File: config.mk
export PLATFORM = ihp-sg13g2
export DESIGN_NAME = button_debounce_multi
export DESIGN_NICKNAME = d
export VERILOG_FILES = /design/src/rtl/button_debounce_multi.sv
export SDC_FILE = /design/constraint.sdc
export NUM_CORES = 1
export LEC_CHECK = 0
export BUFFER_PORTS_ARGS = -buffer_cell sg13g2_buf_2
export CAP_MARGIN = 5
export CELL_PAD_IN_SITES_DETAIL_PLACEMENT = 1
export CELL_PAD_IN_SITES_GLOBAL_PLACEMENT = 1
export CORE_MARGIN = 20
export CORE_UTILIZATION = 35
export CTS_CLUSTER_SIZE = 5
export DETAILED_ROUTE_END_ITERATION = 7
export HOLD_SLACK_MARGIN = 0.12
export PLACE_DENSITY = 0.64
export SLEW_MARGIN = 10
export SYNTH_ARGS = -nofsm -noshare
export SYNTH_HDL_FRONTEND = slang
export SYNTH_SLANG_ARGS = --single-unit
File: constraint.sdc
create_clock -name clk -period 1.45 [get_ports clk]
set_input_delay 0.145 -clock clk [delete_from_list [all_inputs] [get_ports clk]]
set_output_delay 0.145 -clock clk [all_outputs]
set_load 0.1 [all_outputs]
File: src/rtl/button_debounce_multi.sv
// button_debounce_multi
//   N_BTN independent button channels. Each channel has a 2-flop synchroniser,
//   polarity normalisation and a four-state debounce FSM. Per channel it
//   produces a clean level, one-cycle press/release/long-press strobes and a
//   toggle register. Every output is a registered signal synchronous to clk.
//
//   Optional feature macro: AUTOREPEAT_EN
//     defined   : after long_press, press (and toggle) re-fire every REP_CYC
//                 cycles while the channel stays held.
//     undefined : no repeat logic; REPEAT_MS only affects the counter width.
//
//   The release strobe port is called release_pulse because "release" is a
//   reserved word in SystemVerilog.
module button_debounce_multi #(
  parameter int N_BTN       = 4,
  parameter int CLK_HZ      = 12_000_000,
  parameter int DEBOUNCE_MS = 20,
  parameter int LONG_MS     = 1000,
  parameter int ACTIVE_LOW  = 1,
  parameter int REPEAT_MS   = 200
) (
  input  logic             clk,
  input  logic             rst_n,
  input  logic [N_BTN-1:0] btn_raw,
  output logic [N_BTN-1:0] level,
  output logic [N_BTN-1:0] press,
  output logic [N_BTN-1:0] release_pulse,
  output logic [N_BTN-1:0] long_press,
  output logic [N_BTN-1:0] toggle
);

  function automatic int max3(input int a, input int b, input int c);
    int m;
    m = (a > b) ? a : b;
    return (m > c) ? m : c;
  endfunction

  localparam int DB_CYC   = CLK_HZ / 1000 * DEBOUNCE_MS;
  localparam int LONG_CYC = CLK_HZ / 1000 * LONG_MS;
  localparam int REP_CYC  = CLK_HZ / 1000 * REPEAT_MS;
  localparam int MAX_CYC  = max3(DB_CYC, LONG_CYC, REP_CYC);
  localparam int CW       = $clog2(MAX_CYC + 1);

  typedef logic [CW-1:0] cnt_t;

  localparam cnt_t CNT_ONE   = cnt_t'(1);
  localparam cnt_t DB_LAST   = cnt_t'(DB_CYC - 1);
  localparam cnt_t LONG_TOP  = cnt_t'(LONG_CYC);
  localparam cnt_t LONG_LAST = cnt_t'(LONG_CYC - 1);
`ifdef AUTOREPEAT_EN
  localparam cnt_t REP_LAST  = cnt_t'(REP_CYC - 1);
`endif

  // Pin level that means "not pressed"; the synchroniser idles here.
  localparam logic IDLE_PIN = (ACTIVE_LOW != 0);

  typedef enum logic [1:0] {
    REL   = 2'd0,
    CHK_P = 2'd1,
    HELD  = 2'd2,
    CHK_R = 2'd3
  } state_t;

  // Counter increment that sticks at top instead of wrapping.
  function automatic cnt_t sat_inc(input cnt_t v, input cnt_t top);
    return (v == top) ? v : v + CNT_ONE;
  endfunction

  // Elaboration-time parameter range checks.
  if (N_BTN < 1 || N_BTN > 32) begin : g_bad_n_btn
    $error("button_debounce_multi: N_BTN must be in 1..32");
  end
  if (DB_CYC < 2) begin : g_bad_db_cyc
    $error("button_debounce_multi: DB_CYC must be >= 2");
  end
  if (LONG_CYC <= 0) begin : g_bad_long_cyc
    $error("button_debounce_multi: LONG_CYC must be > 0");
  end
  if (ACTIVE_LOW != 0 && ACTIVE_LOW != 1) begin : g_bad_active_low
    $error("button_debounce_multi: ACTIVE_LOW must be 0 or 1");
  end
`ifdef AUTOREPEAT_EN
  if (REP_CYC <= 0) begin : g_bad_rep_cyc
    $error("button_debounce_multi: REP_CYC must be > 0 with auto-repeat");
  end
`endif

  logic [N_BTN-1:0] sync_p0;
  logic [N_BTN-1:0] sync_p1;
  logic [N_BTN-1:0] pressed_s;

  // ---- stage p0/p1: two-flop synchroniser, reset to the released pin level
  always_ff @(posedge clk or negedge rst_n) begin
    if (!rst_n) begin
      sync_p0 <= {N_BTN{IDLE_PIN}};
      sync_p1 <= {N_BTN{IDLE_PIN}};
    end else begin
      sync_p0 <= btn_raw;
      sync_p1 <= sync_p0;
    end
  end

  // ---- polarity normalisation: 1 = pressed regardless of pin wiring
  assign pressed_s = sync_p1 ^ {N_BTN{IDLE_PIN}};

  for (genvar i = 0; i < N_BTN; i++) begin : g_ch
    logic   s_ch;
    state_t state_q, state_d;
    cnt_t   cnt_q, cnt_d;
    cnt_t   hold_q, hold_d;
    logic   level_q, level_d;
    logic   press_q, press_d;
    logic   release_q, release_d;
    logic   long_q, long_d;
    logic   toggle_q, toggle_d;
`ifdef AUTOREPEAT_EN
    cnt_t   rep_q, rep_d;
`endif

    assign s_ch = pressed_s[i];

    // Debounce FSM next state, counters and registered-output next values
    always_comb begin
      state_d   = state_q;
      cnt_d     = cnt_q;
      hold_d    = hold_q;
      level_d   = level_q;
      press_d   = 1'b0;
      release_d = 1'b0;
      long_d    = 1'b0;
      toggle_d  = toggle_q;
`ifdef AUTOREPEAT_EN
      rep_d     = rep_q;
`endif
      case (state_q)
        REL: begin
          hold_d = '0;
          if (s_ch) begin
            state_d = CHK_P;
            cnt_d   = CNT_ONE;
          end else begin
            cnt_d = '0;
          end
        end
        CHK_P: begin
          if (!s_ch) begin
            // A bounce throws away the partial qualification.
            state_d = REL;
            cnt_d   = '0;
          end else if (cnt_q == DB_LAST) begin
            state_d  = HELD;
            cnt_d    = '0;
            hold_d   = '0;
            level_d  = 1'b1;
            press_d  = 1'b1;
            toggle_d = ~toggle_q;
          end else begin
            cnt_d = cnt_q + CNT_ONE;
          end
        end
        HELD: begin
          hold_d = sat_inc(hold_q, LONG_TOP);
          long_d = (hold_q == LONG_LAST);
          if (!s_ch) begin
            state_d = CHK_R;
            cnt_d   = CNT_ONE;
          end
`ifdef AUTOREPEAT_EN
          else if (hold_q == LONG_TOP) begin
            // Repeats run only once the hold counter has saturated,
            // i.e. after long_press has already fired.
            if (rep_q == REP_LAST) begin
              rep_d    = '0;
              press_d  = 1'b1;
              toggle_d = ~toggle_q;
            end else begin
              rep_d = rep_q + CNT_ONE;
            end
          end
`endif
        end
        CHK_R: begin
          // Hold time keeps running so a release bounce cannot re-arm long_press.
          hold_d = sat_inc(hold_q, LONG_TOP);
          long_d = (hold_q == LONG_LAST);
          if (s_ch) begin
            state_d = HELD;
            cnt_d   = '0;
          end else if (cnt_q == DB_LAST) begin
            state_d   = REL;
            cnt_d     = '0;
            level_d   = 1'b0;
            release_d = 1'b1;
          end else begin
            cnt_d = cnt_q + CNT_ONE;
          end
        end
        default: begin
          state_d = REL;
          cnt_d   = '0;
          hold_d  = '0;
        end
      endcase
`ifdef AUTOREPEAT_EN
      if (state_d != HELD) begin
        rep_d = '0;
      end
`endif
    end

    // ---- stage p2: FSM state, counters and registered outputs
    always_ff @(posedge clk or negedge rst_n) begin
      if (!rst_n) begin
        state_q   <= REL;
        cnt_q     <= '0;
        hold_q    <= '0;
        level_q   <= 1'b0;
        press_q   <= 1'b0;
        release_q <= 1'b0;
        long_q    <= 1'b0;
        toggle_q  <= 1'b0;
`ifdef AUTOREPEAT_EN
        rep_q     <= '0;
`endif
      end else begin
        state_q   <= state_d;
        cnt_q     <= cnt_d;
        hold_q    <= hold_d;
        level_q   <= level_d;
        press_q   <= press_d;
        release_q <= release_d;
        long_q    <= long_d;
        toggle_q  <= toggle_d;
`ifdef AUTOREPEAT_EN
        rep_q     <= rep_d;
`endif
      end
    end

    assign level[i]         = level_q;
    assign press[i]         = press_q;
    assign release_pulse[i] = release_q;
    assign long_press[i]    = long_q;
    assign toggle[i]        = toggle_q;
  end

endmodule

Word level (Yosys, flattened, before mapping)
Cells that the tools add are included.
W data, S select, Z words.
{ "totals": {"regBits": 228, "latchBits": 0, "mem_bits_rw": 0, "mem_bits_ro": 0, "input_bits": 6, "output_inout_bits": 20, "word_cells": 247, "mem_count": 0} }
{ "classes": {"addsub": 8, "mul": 0, "div_mod_pow": 0, "n_lt_le_gt_ge": 0, "eq_ne": 60, "n_shift": 0, "mux": 112, "n_bitwise": 5, "n_reduce_logical": 28} }
{ "op_table": {"columns": ["cell", "count"], "rows": [
  ["$mux W24", 28],
  ["$pmux W24 S4", 4],
  ["$pmux W24 S3", 4],
  ["$add A24 B1 Y24 const B", 8],
  ["$eq A24 B24 Y1 const B", 8],
  ["$eq A24 B18 Y1 const B", 4],
  ["$ne A2 B2 Y1 const B", 28],
  ["$mux W2", 24],
  ["$mux W1", 44],
  ["$pmux W2 S4", 4],
  ["$ne A3 B3 Y1 const B", 8],
  ["$reduce_and A3 Y1", 8],
  ["$reduce_and A5 Y1", 4],
  ["$eq A2 B2 Y1 const B", 8],
  ["$reduce_and A4 Y1", 4],
  ["$eq A2 B1 Y1 const B", 4],
  ["$logic_not A2 Y1", 4],
  ["$pmux W1 S2", 4],
  ["$reduce_bool A2 Y1", 4],
  ["$reduce_or A2 Y1", 4],
  ["$not A1 Y1", 4],
  ["$not A4 Y4", 1]
]} }

Logic depth before layout (Yosys ltp)
Gate-level depths: netlist (run 1).
{ "logic_depth": {"ltp_word": 4, "ltp_mapped": 10, "ltp_nobuf": 6} }

Worst setup path before layout (run 1)
OpenSTA, ideal clock, no wires.
{ "synth_timing": {"kind": "reg2reg", "start": "register g_ch[1].hold_q[0]", "end": "register g_ch[1].hold_q[20]", "setup_time_ps": 122, "arrival_ps": 1372, "required_ps": 1328, "path_slack_ps": -44, "path_stages_with_launch": 9, "n_path_buf": 2, "period_less_slack_ps": 1494, "path_cell_list": "dfrbpq_1 -> buf_8 -> nand4_1 -> nor3_2 -> inv_2 -> or4_1 -> buf_4 -> nor4_1 -> mux2_1"} }
{ "synth_between": {"elab_chain_len": 3, "word_cells_on_any_way": 6, "cone_classes": "1 x add/sub; 2 x eq/ne; 2 x mux; 1 x reduce/logical"} }
{ "synth_lines": {"columns": ["item", "line_no", "text"], "rows": [
  ["from (decl)", "110", "cnt_t hold_q, hold_d;"],
  ["from (signal assigned)", "228", "hold_q <= hold_d;"],
  ["$add A24 B1 Y24 or $eq A24 B24 Y1 (tied branches)", "66", "return (v == top) ? v : v + CNT_ONE;"],
  ["$mux W24 or $ne A2 B2 Y1 (tied branches)", null, null],
  ["$pmux W24 S3 or $reduce_and A3 Y1 (tied branches)", null, null]
]} }
Parallel ways exist; a longest one is shown, timed or not. The select of a mux whose other input is x is not followed.
A chain may end at the register's enable or synchronous reset.

Worst setup path after layout (run 1)
{ "layout_timing": {"start": "register g_ch[1].cnt_q[2]", "end": "register g_ch[1].hold_q[22]"} }
{ "layout_between": {"elab_chain_len": 3} }
{ "layout_lines": {"columns": ["item", "line_no", "text"], "rows": [
  ["from (decl)", "109", "cnt_t cnt_q, cnt_d;"],
  ["from (signal assigned)", "227", "cnt_q <= cnt_d;"],
  ["$eq A24 B18 Y1", "150", "end else if (cnt_q == DB_LAST) begin"],
  ["$ne A2 B2 Y1 (no source line)", null, null],
  ["$reduce_and A3 Y1 (no source line)", null, null]
]} }
Every way passes these cells.

==> results.sh, run 1 <==
export IMPL_synth_cell_types=32
export IMPL_slew_headroom=0.8514
export IMPL_antenna_found_initial=0
export IMPL_ant_nets=0
export IMPL_crit_chain="and4_2, nand4_1, or3_1, and2_2, nor4_1, mux2_1"
export IMPL_max_freq_mhz=697.8
export IMPL_synth_top_area_share=0.4848
export IMPL_dieArea_um2=87960
export IMPL_drt_iter0_drc=495
export IMPL_yosysWarnings=1
export IMPL_vdd_drop_max_mv=27.27
export IMPL_syn_avg_cell_area_um2=15.48
export IMPL_crit_buf_inv=0
export IMPL_final_instance_count_excl_fill=1700
export IMPL_max_stage_delay_ns=0.23
export IMPL_htreeDepth=3
export IMPL_avgViaCountPerCell=6.296
export IMPL_fin_util=0.4163
export IMPL_p_per_area_nw_per_um2=605.9
export IMPL_cts_root_buf="buf_8"
export IMPL_endpoint_kind="flop"
export IMPL_grt_max_degree=9
export IMPL_holdCritPathClass="in -> async"
export IMPL_yosysSeqAreaShare=0.4848
export IMPL_drv_fanout=0
export IMPL_crit_type="reg -> reg"
export IMPL_cts_buffers=55
export IMPL_cp_required_ns=1.64
export IMPL_synth_seq_cells=228
export IMPL_grt_pass1_wl_um=70240
export IMPL_synth_ff_type="dfrbpq_1"
export IMPL_fin_nets=1705
export IMPL_yosys_top_cells_count="dfrbpq_1, nand2_1, o21ai_1"
export IMPL_taps=0
export IMPL_place_gp_congestion=0.4633
export IMPL_layout_drive_gt1_share=0.1135
export IMPL_critPathTopFamily="simple AND/OR/NAND/NOR gates"
export IMPL_clk_path_buf_depth=3
export IMPL_grt_overflow_total=0
export IMPL_place_area_um2=24030
export IMPL_routed_wl_um=42950
export IMPL_grt_total_usage=0.06295
export IMPL_syn_to_final_growth_pct=17.29
export IMPL_syn_area_um2=23040
export IMPL_crit_slowest_cell="and4_2"
export IMPL_core_area_um2=64920
export IMPL_first_pass_iters=4
export IMPL_dp_cells=1603
export IMPL_fill_cells=4489
export IMPL_row_count=67
export IMPL_whs_ns=0.1245
export IMPL_slew_viol_final=0
export IMPL_initial_core_util=0.3550
export IMPL_synthTopCellsByArea="dfrbpq_1, o21ai_1, nand2_1"
export IMPL_n_antenna_cell=0
export IMPL_clkLatencyLatePin_ns=0.32
export IMPL_vias=10700
export IMPL_synth_area_leader_cell="dfrbpq_1"
export IMPL_finalCritPeriodShare=0.9883
export IMPL_wl_per_cell_um=25.27
export IMPL_drc=0
export IMPL_max_slew_worst_pin_slew_ns=0.3727
export IMPL_port_buffers=25
export IMPL_grt_pass1_vias=11240
export IMPL_synth_fp_nets=1495
export IMPL_fin_crit_ns=1.433
export IMPL_cts_sinks=228
export IMPL_netlist_instances=1489
export IMPL_rsz0062_at_grt="true"
export IMPL_cp_max_fo=7
export IMPL_crit_arrival_ns=1.63
export IMPL_power_leakage_nw=2367
export IMPL_boundaryPins=26
export IMPL_drv_cap=0
export IMPL_hold_viol=0
export IMPL_synth_most_common_cell="dfrbpq_1"
export IMPL_cts_tree="done"
export IMPL_path_clk_slew_ns=0.02
export IMPL_worst_clock_skew_ns=0.01197
export IMPL_status="finished, final reports clean"
export IMPL_setup_viol=0
export IMPL_die_width_um=296.6
export IMPL_die_h_um=296.6
export IMPL_startpoint_type="flop"
export IMPL_fin_area_um2=27030
export IMPL_dp_hpwl_um=31470
power by group:
| group | total [mW] | internal [mW] | switching (mW) |
|---|---|---|---|
| clock | 7.46 | 5.23 | 2.23 |
| sequential | 8.56 | 8.54 | 0.0153 |
| combinational | 0.358 | 0.125 | 0.233 |
sequential cells by signal, indices dropped and copies added (netlist names):
signal,flops
g_ch.release_q,4
sync_p0,4
g_ch.cnt_q,96
g_ch.state_q,8
g_ch.long_q,4
sync_p1,4
g_ch.level_q,4
g_ch.press_q,4
g_ch.toggle_q,4
g_ch.hold_q,96
layout by cell type, fill, tap and decap left out, drive strengths merged:
| cell | count |
|---|---|
| dfrbpq | 228 |
| nor2b | 14 |
| buf | 357 |
| and3 | 15 |
| and4 | 24 |
| nor2 | 79 |
| nor3 | 44 |
| nand2b | 12 |
| or2 | 6 |
| inv | 113 |
| dlygate4sd3 | 4 |
| a21o | 20 |
| mux2 | 12 |
| or4 | 8 |
| o21ai | 142 |
| a21oi | 66 |
| a22oi | 57 |
| nand3b | 7 |
| and2 | 43 |
| nand2 | 159 |
| nor4 | 50 |
| xor2 | 40 |
| xnor2 | 57 |
| nand4 | 55 |
| or3 | 16 |
| nand3 | 72 |
metal layers:
layer	GRT usage	wire [um]	vias up
Metal2	0.1606	24490	4905
Metal5	0	0	-
Metal3	0.09773	18070	96
Metal4	0	400	0
Metal1	-	-	5703
path summary, 6_finish.rpt:
kind	startpoint	end	slack, ns	cells past startpoint
setup reg to reg	g_ch[1].cnt_q[2]	g_ch[1].hold_q[22]	0.02	6
setup / recovery	g_ch[1].cnt_q[2]	g_ch[1].hold_q[22]	0.02	6
max in group asynchronous	rst_n	g_ch[3].cnt_q[5]	0.80	4
hold reg to reg	sync_p0[3]	sync_p1[3]	0.19	0
hold / removal	rst_n	g_ch[2].hold_q[12]	0.12	1
min in group clk	sync_p0[3]	sync_p1[3]	0.19	0
logic make-up after synthesis:
kind of cell | synth area share
simple gates | 0.2442
compound gates | 0.1207
buf+inv | 0.07977
flops | 0.4848
xor+xnor | 0.06111
mux | 0.009450
through the flow:
step | TNS, ns | power, mW | setup WS (ns)
final | 0 | 16.37 | 0.01699
after global routing | -1.290 | 16.78 | -0.07539
after CTS | 0 | 16.45 | 0.005495
after detailed placement | -0.1984 | 8.958 | -0.01725
after global placement | -0.05280 | 8.948 | -0.01930
after floorplan | -0.1200 | 8.759 | -0.02495
layout make-up:
cell class                 instances  area (um^2)  area share
timing repair buffer             304         2622     0.09701
clock inverter                     1        7.258   0.0002685
clock buffer                      57         2390     0.08841
inverter                         112        611.5     0.02262
multi-input combinational        998        10220      0.3781
sequential                       228        11180      0.4136
repair_timing:
item	4_1_cts	5_1_grt
resized for setup	4	47
hold buffers	4	0
endpoints found under the hold margin	4	0
pin swaps	0	38
setup endpoints to repair	17	124
setup buffers	1	34
No activity file was read; power rests on OpenSTA's default activity.
==> run 2: changes to the inputs <==
BUFFER_PORTS_ARGS = -buffer_cell sg13g2_buf_4   (was -buffer_cell sg13g2_buf_2)
CORE_UTILIZATION = 45   (was 35)
PLACE_DENSITY = 0.79   (was 0.64)
==> run 2 against run 1 <==
- the flow now finishes with violations (setup timing)
- sequential share of layout area down 0.052 points
- clock skew down 0.0028 ns
- first-iteration DRC count rose by 0.40%
- cell count fell by 1.1%
- utilization rose by 12 points
- fmax fell by 3.9%
- cell area up 0.25%
- flip-flop and latch count unchanged
- critical path type unchanged
- highest routed layer unchanged
==> results.sh, run 2 (synthesis results as in run 1) <==
export IMPL_rsz0062_at_grt="true"
export IMPL_cts_sinks=228
export IMPL_ant_nets=0
export IMPL_cp_max_fo=2
export IMPL_fin_util=0.5374
export IMPL_path_clk_slew_ns=0.02
export IMPL_htreeDepth=3
export IMPL_die_h_um=266.3
export IMPL_drv_fanout=0
export IMPL_startpoint_type="flop"
export IMPL_layout_drive_gt1_share=0.1207
export IMPL_power_leakage_nw=1461
export IMPL_routed_wl_um=44830
export IMPL_clkLatencyLatePin_ns=0.32
export IMPL_drt_iter0_drc=497
export IMPL_worst_clock_skew_ns=0.009156
export IMPL_wl_per_cell_um=26.65
export IMPL_cp_required_ns=1.65
export IMPL_row_count=59
export IMPL_p_per_area_nw_per_um2=603.8
export IMPL_dieArea_um2=70910
export IMPL_setup_viol=1
export IMPL_grt_pass1_wl_um=71130
export IMPL_grt_overflow_total=0
export IMPL_syn_to_final_growth_pct=17.59
export IMPL_slew_headroom=0.8549
export IMPL_fin_crit_ns=1.491
export IMPL_vias=10880
export IMPL_hold_viol=0
export IMPL_crit_type="reg -> reg"
export IMPL_port_buffers=25
export IMPL_avgViaCountPerCell=6.471
export IMPL_finalCritPeriodShare=1.028
export IMPL_whs_ns=0.1913
export IMPL_crit_arrival_ns=1.69
export IMPL_setup_ws_ns=-0.04093
export IMPL_clk_path_buf_depth=3
export IMPL_core_area_um2=50420
export IMPL_grt_pass1_vias=11290
export IMPL_boundaryPins=26
export IMPL_n_antenna_cell=0
export IMPL_finalPower_mw=16.36
export IMPL_max_freq_mhz=670.7
export IMPL_fill_cells=3275
export IMPL_initial_core_util=0.4570
export IMPL_violations="setup timing"
export IMPL_cts_tree="done"
export IMPL_final_common_cell="dfrbpq_1"
export IMPL_status="complete, but fails checks"
export IMPL_taps=0
export IMPL_vdd_drop_max_mv=9.840
export IMPL_grt_total_usage=0.08032
export IMPL_antenna_found_initial=0
export IMPL_largestRegisters="g_ch.cnt_q: 96 flops, g_ch.hold_q: 96 flops, g_ch.state_q: 8 flops"
export IMPL_drc=0
export IMPL_dp_hpwl_um=31070
export IMPL_fin_nets=1687
export IMPL_cts_root_buf="buf_8"
export IMPL_grt_max_degree=9
export IMPL_first_pass_iters=4
export IMPL_holdCritPathClass="reg -> reg"
export IMPL_slew_viol_final=0
export IMPL_endpoint_kind="flop"
export IMPL_die_width_um=266.3
export IMPL_drv_cap=0
export IMPL_layout_common_cells="dfrbpq_1, buf_1, nand2_1"
export IMPL_place_gp_congestion=0.4666
export IMPL_max_slew_worst_pin_slew_ns=0.3639
export IMPL_cts_buffers=55
==> run 2: final cells by class <==
| class | instances | area [um^2] | share of cell area |
|---|---|---|---|
| Sequential cell | 228 | 11190 | 0.4131 |
| Multi-Input combinational cell | 998 | 10300 | 0.3800 |
| Timing Repair Buffer | 286 | 2598 | 0.09589 |
| Clock buffer | 57 | 2390 | 0.08819 |
| Inverter | 112 | 611.5 | 0.02257 |
| Clock inverter | 1 | 7.258 | 0.0002678 |
==> run 2: critical path, cell delays in order, from the launching register on <==
cell,delay [ns]
dfrbpq_1,0.18
nor4_2,0.16
nand4_1,0.24
buf_1,0.13
buf_1,0.07
buf_1,0.07
buf_1,0.07
buf_1,0.07
buf_1,0.07
buf_1,0.07
nor3_1,0.08
nor3_1,0.06
a21o_1,0.10
==> run 2: final timing paths <==
path                                      end         startpoint  cells after the start  slack, ns
min in group asynchronous  g_ch[0].state_q[1]              rst_n                      3       0.49
min                                sync_p1[1]         sync_p0[1]                      0       0.19
max in group asynchronous  g_ch[3].hold_q[23]              rst_n                      5       0.48
max                          g_ch[2].cnt_q[7]  g_ch[2].cnt_q[21]                     12      -0.04
min reg2reg                        sync_p1[1]         sync_p0[1]                      0       0.19
max reg2reg                  g_ch[2].cnt_q[7]  g_ch[2].cnt_q[21]                     12      -0.04
==> run 2: routing by layer <==
metal | vias to the layer above | part of all wire | wire [um] | global-route usage
Metal2 | 5092 | 0.58 | 26010 | 0.2099
Metal1 | 5658 | - | - | -
Metal5 | - | 0 | 0 | 0
Metal3 | 134 | 0.41 | 18160 | 0.1205
Metal4 | 0 | 0.015 | 661 | 0
==> run 2: timing repair <==
action | in CTS | in global routing
hold buffers | 5 | 0
endpoints found under the hold margin | 8 | 0
gates resized for setup | 7 | 74
setup endpoints to repair | 25 | 120
pin swaps | 5 | 54
setup buffers | 3 | 44
cloned | 0 | 0
==> run 2: per-stage QoR <==
stage	TNS, ns	area [um^2]	cells	worst slack, ns
floorplan	-0.1200	23040	1489	-0.02495
global placement	-0.001236	23830	1572	-0.001236
detailed placement	-0.4365	23830	1572	-0.04763
CTS	0	26390	1638	0.004300
global route	-2.458	27100	1682	-0.1600
finish	-0.04093	27100	1682	-0.04093
==> run 2: report_power, final <==
group / total (mW) / switching [mW] / internal [mW]
Combinational: 0.356 / 0.234 / 0.122
Clock: 7.44 / 2.22 / 5.23
Sequential: 8.56 / 0.0172 / 8.54
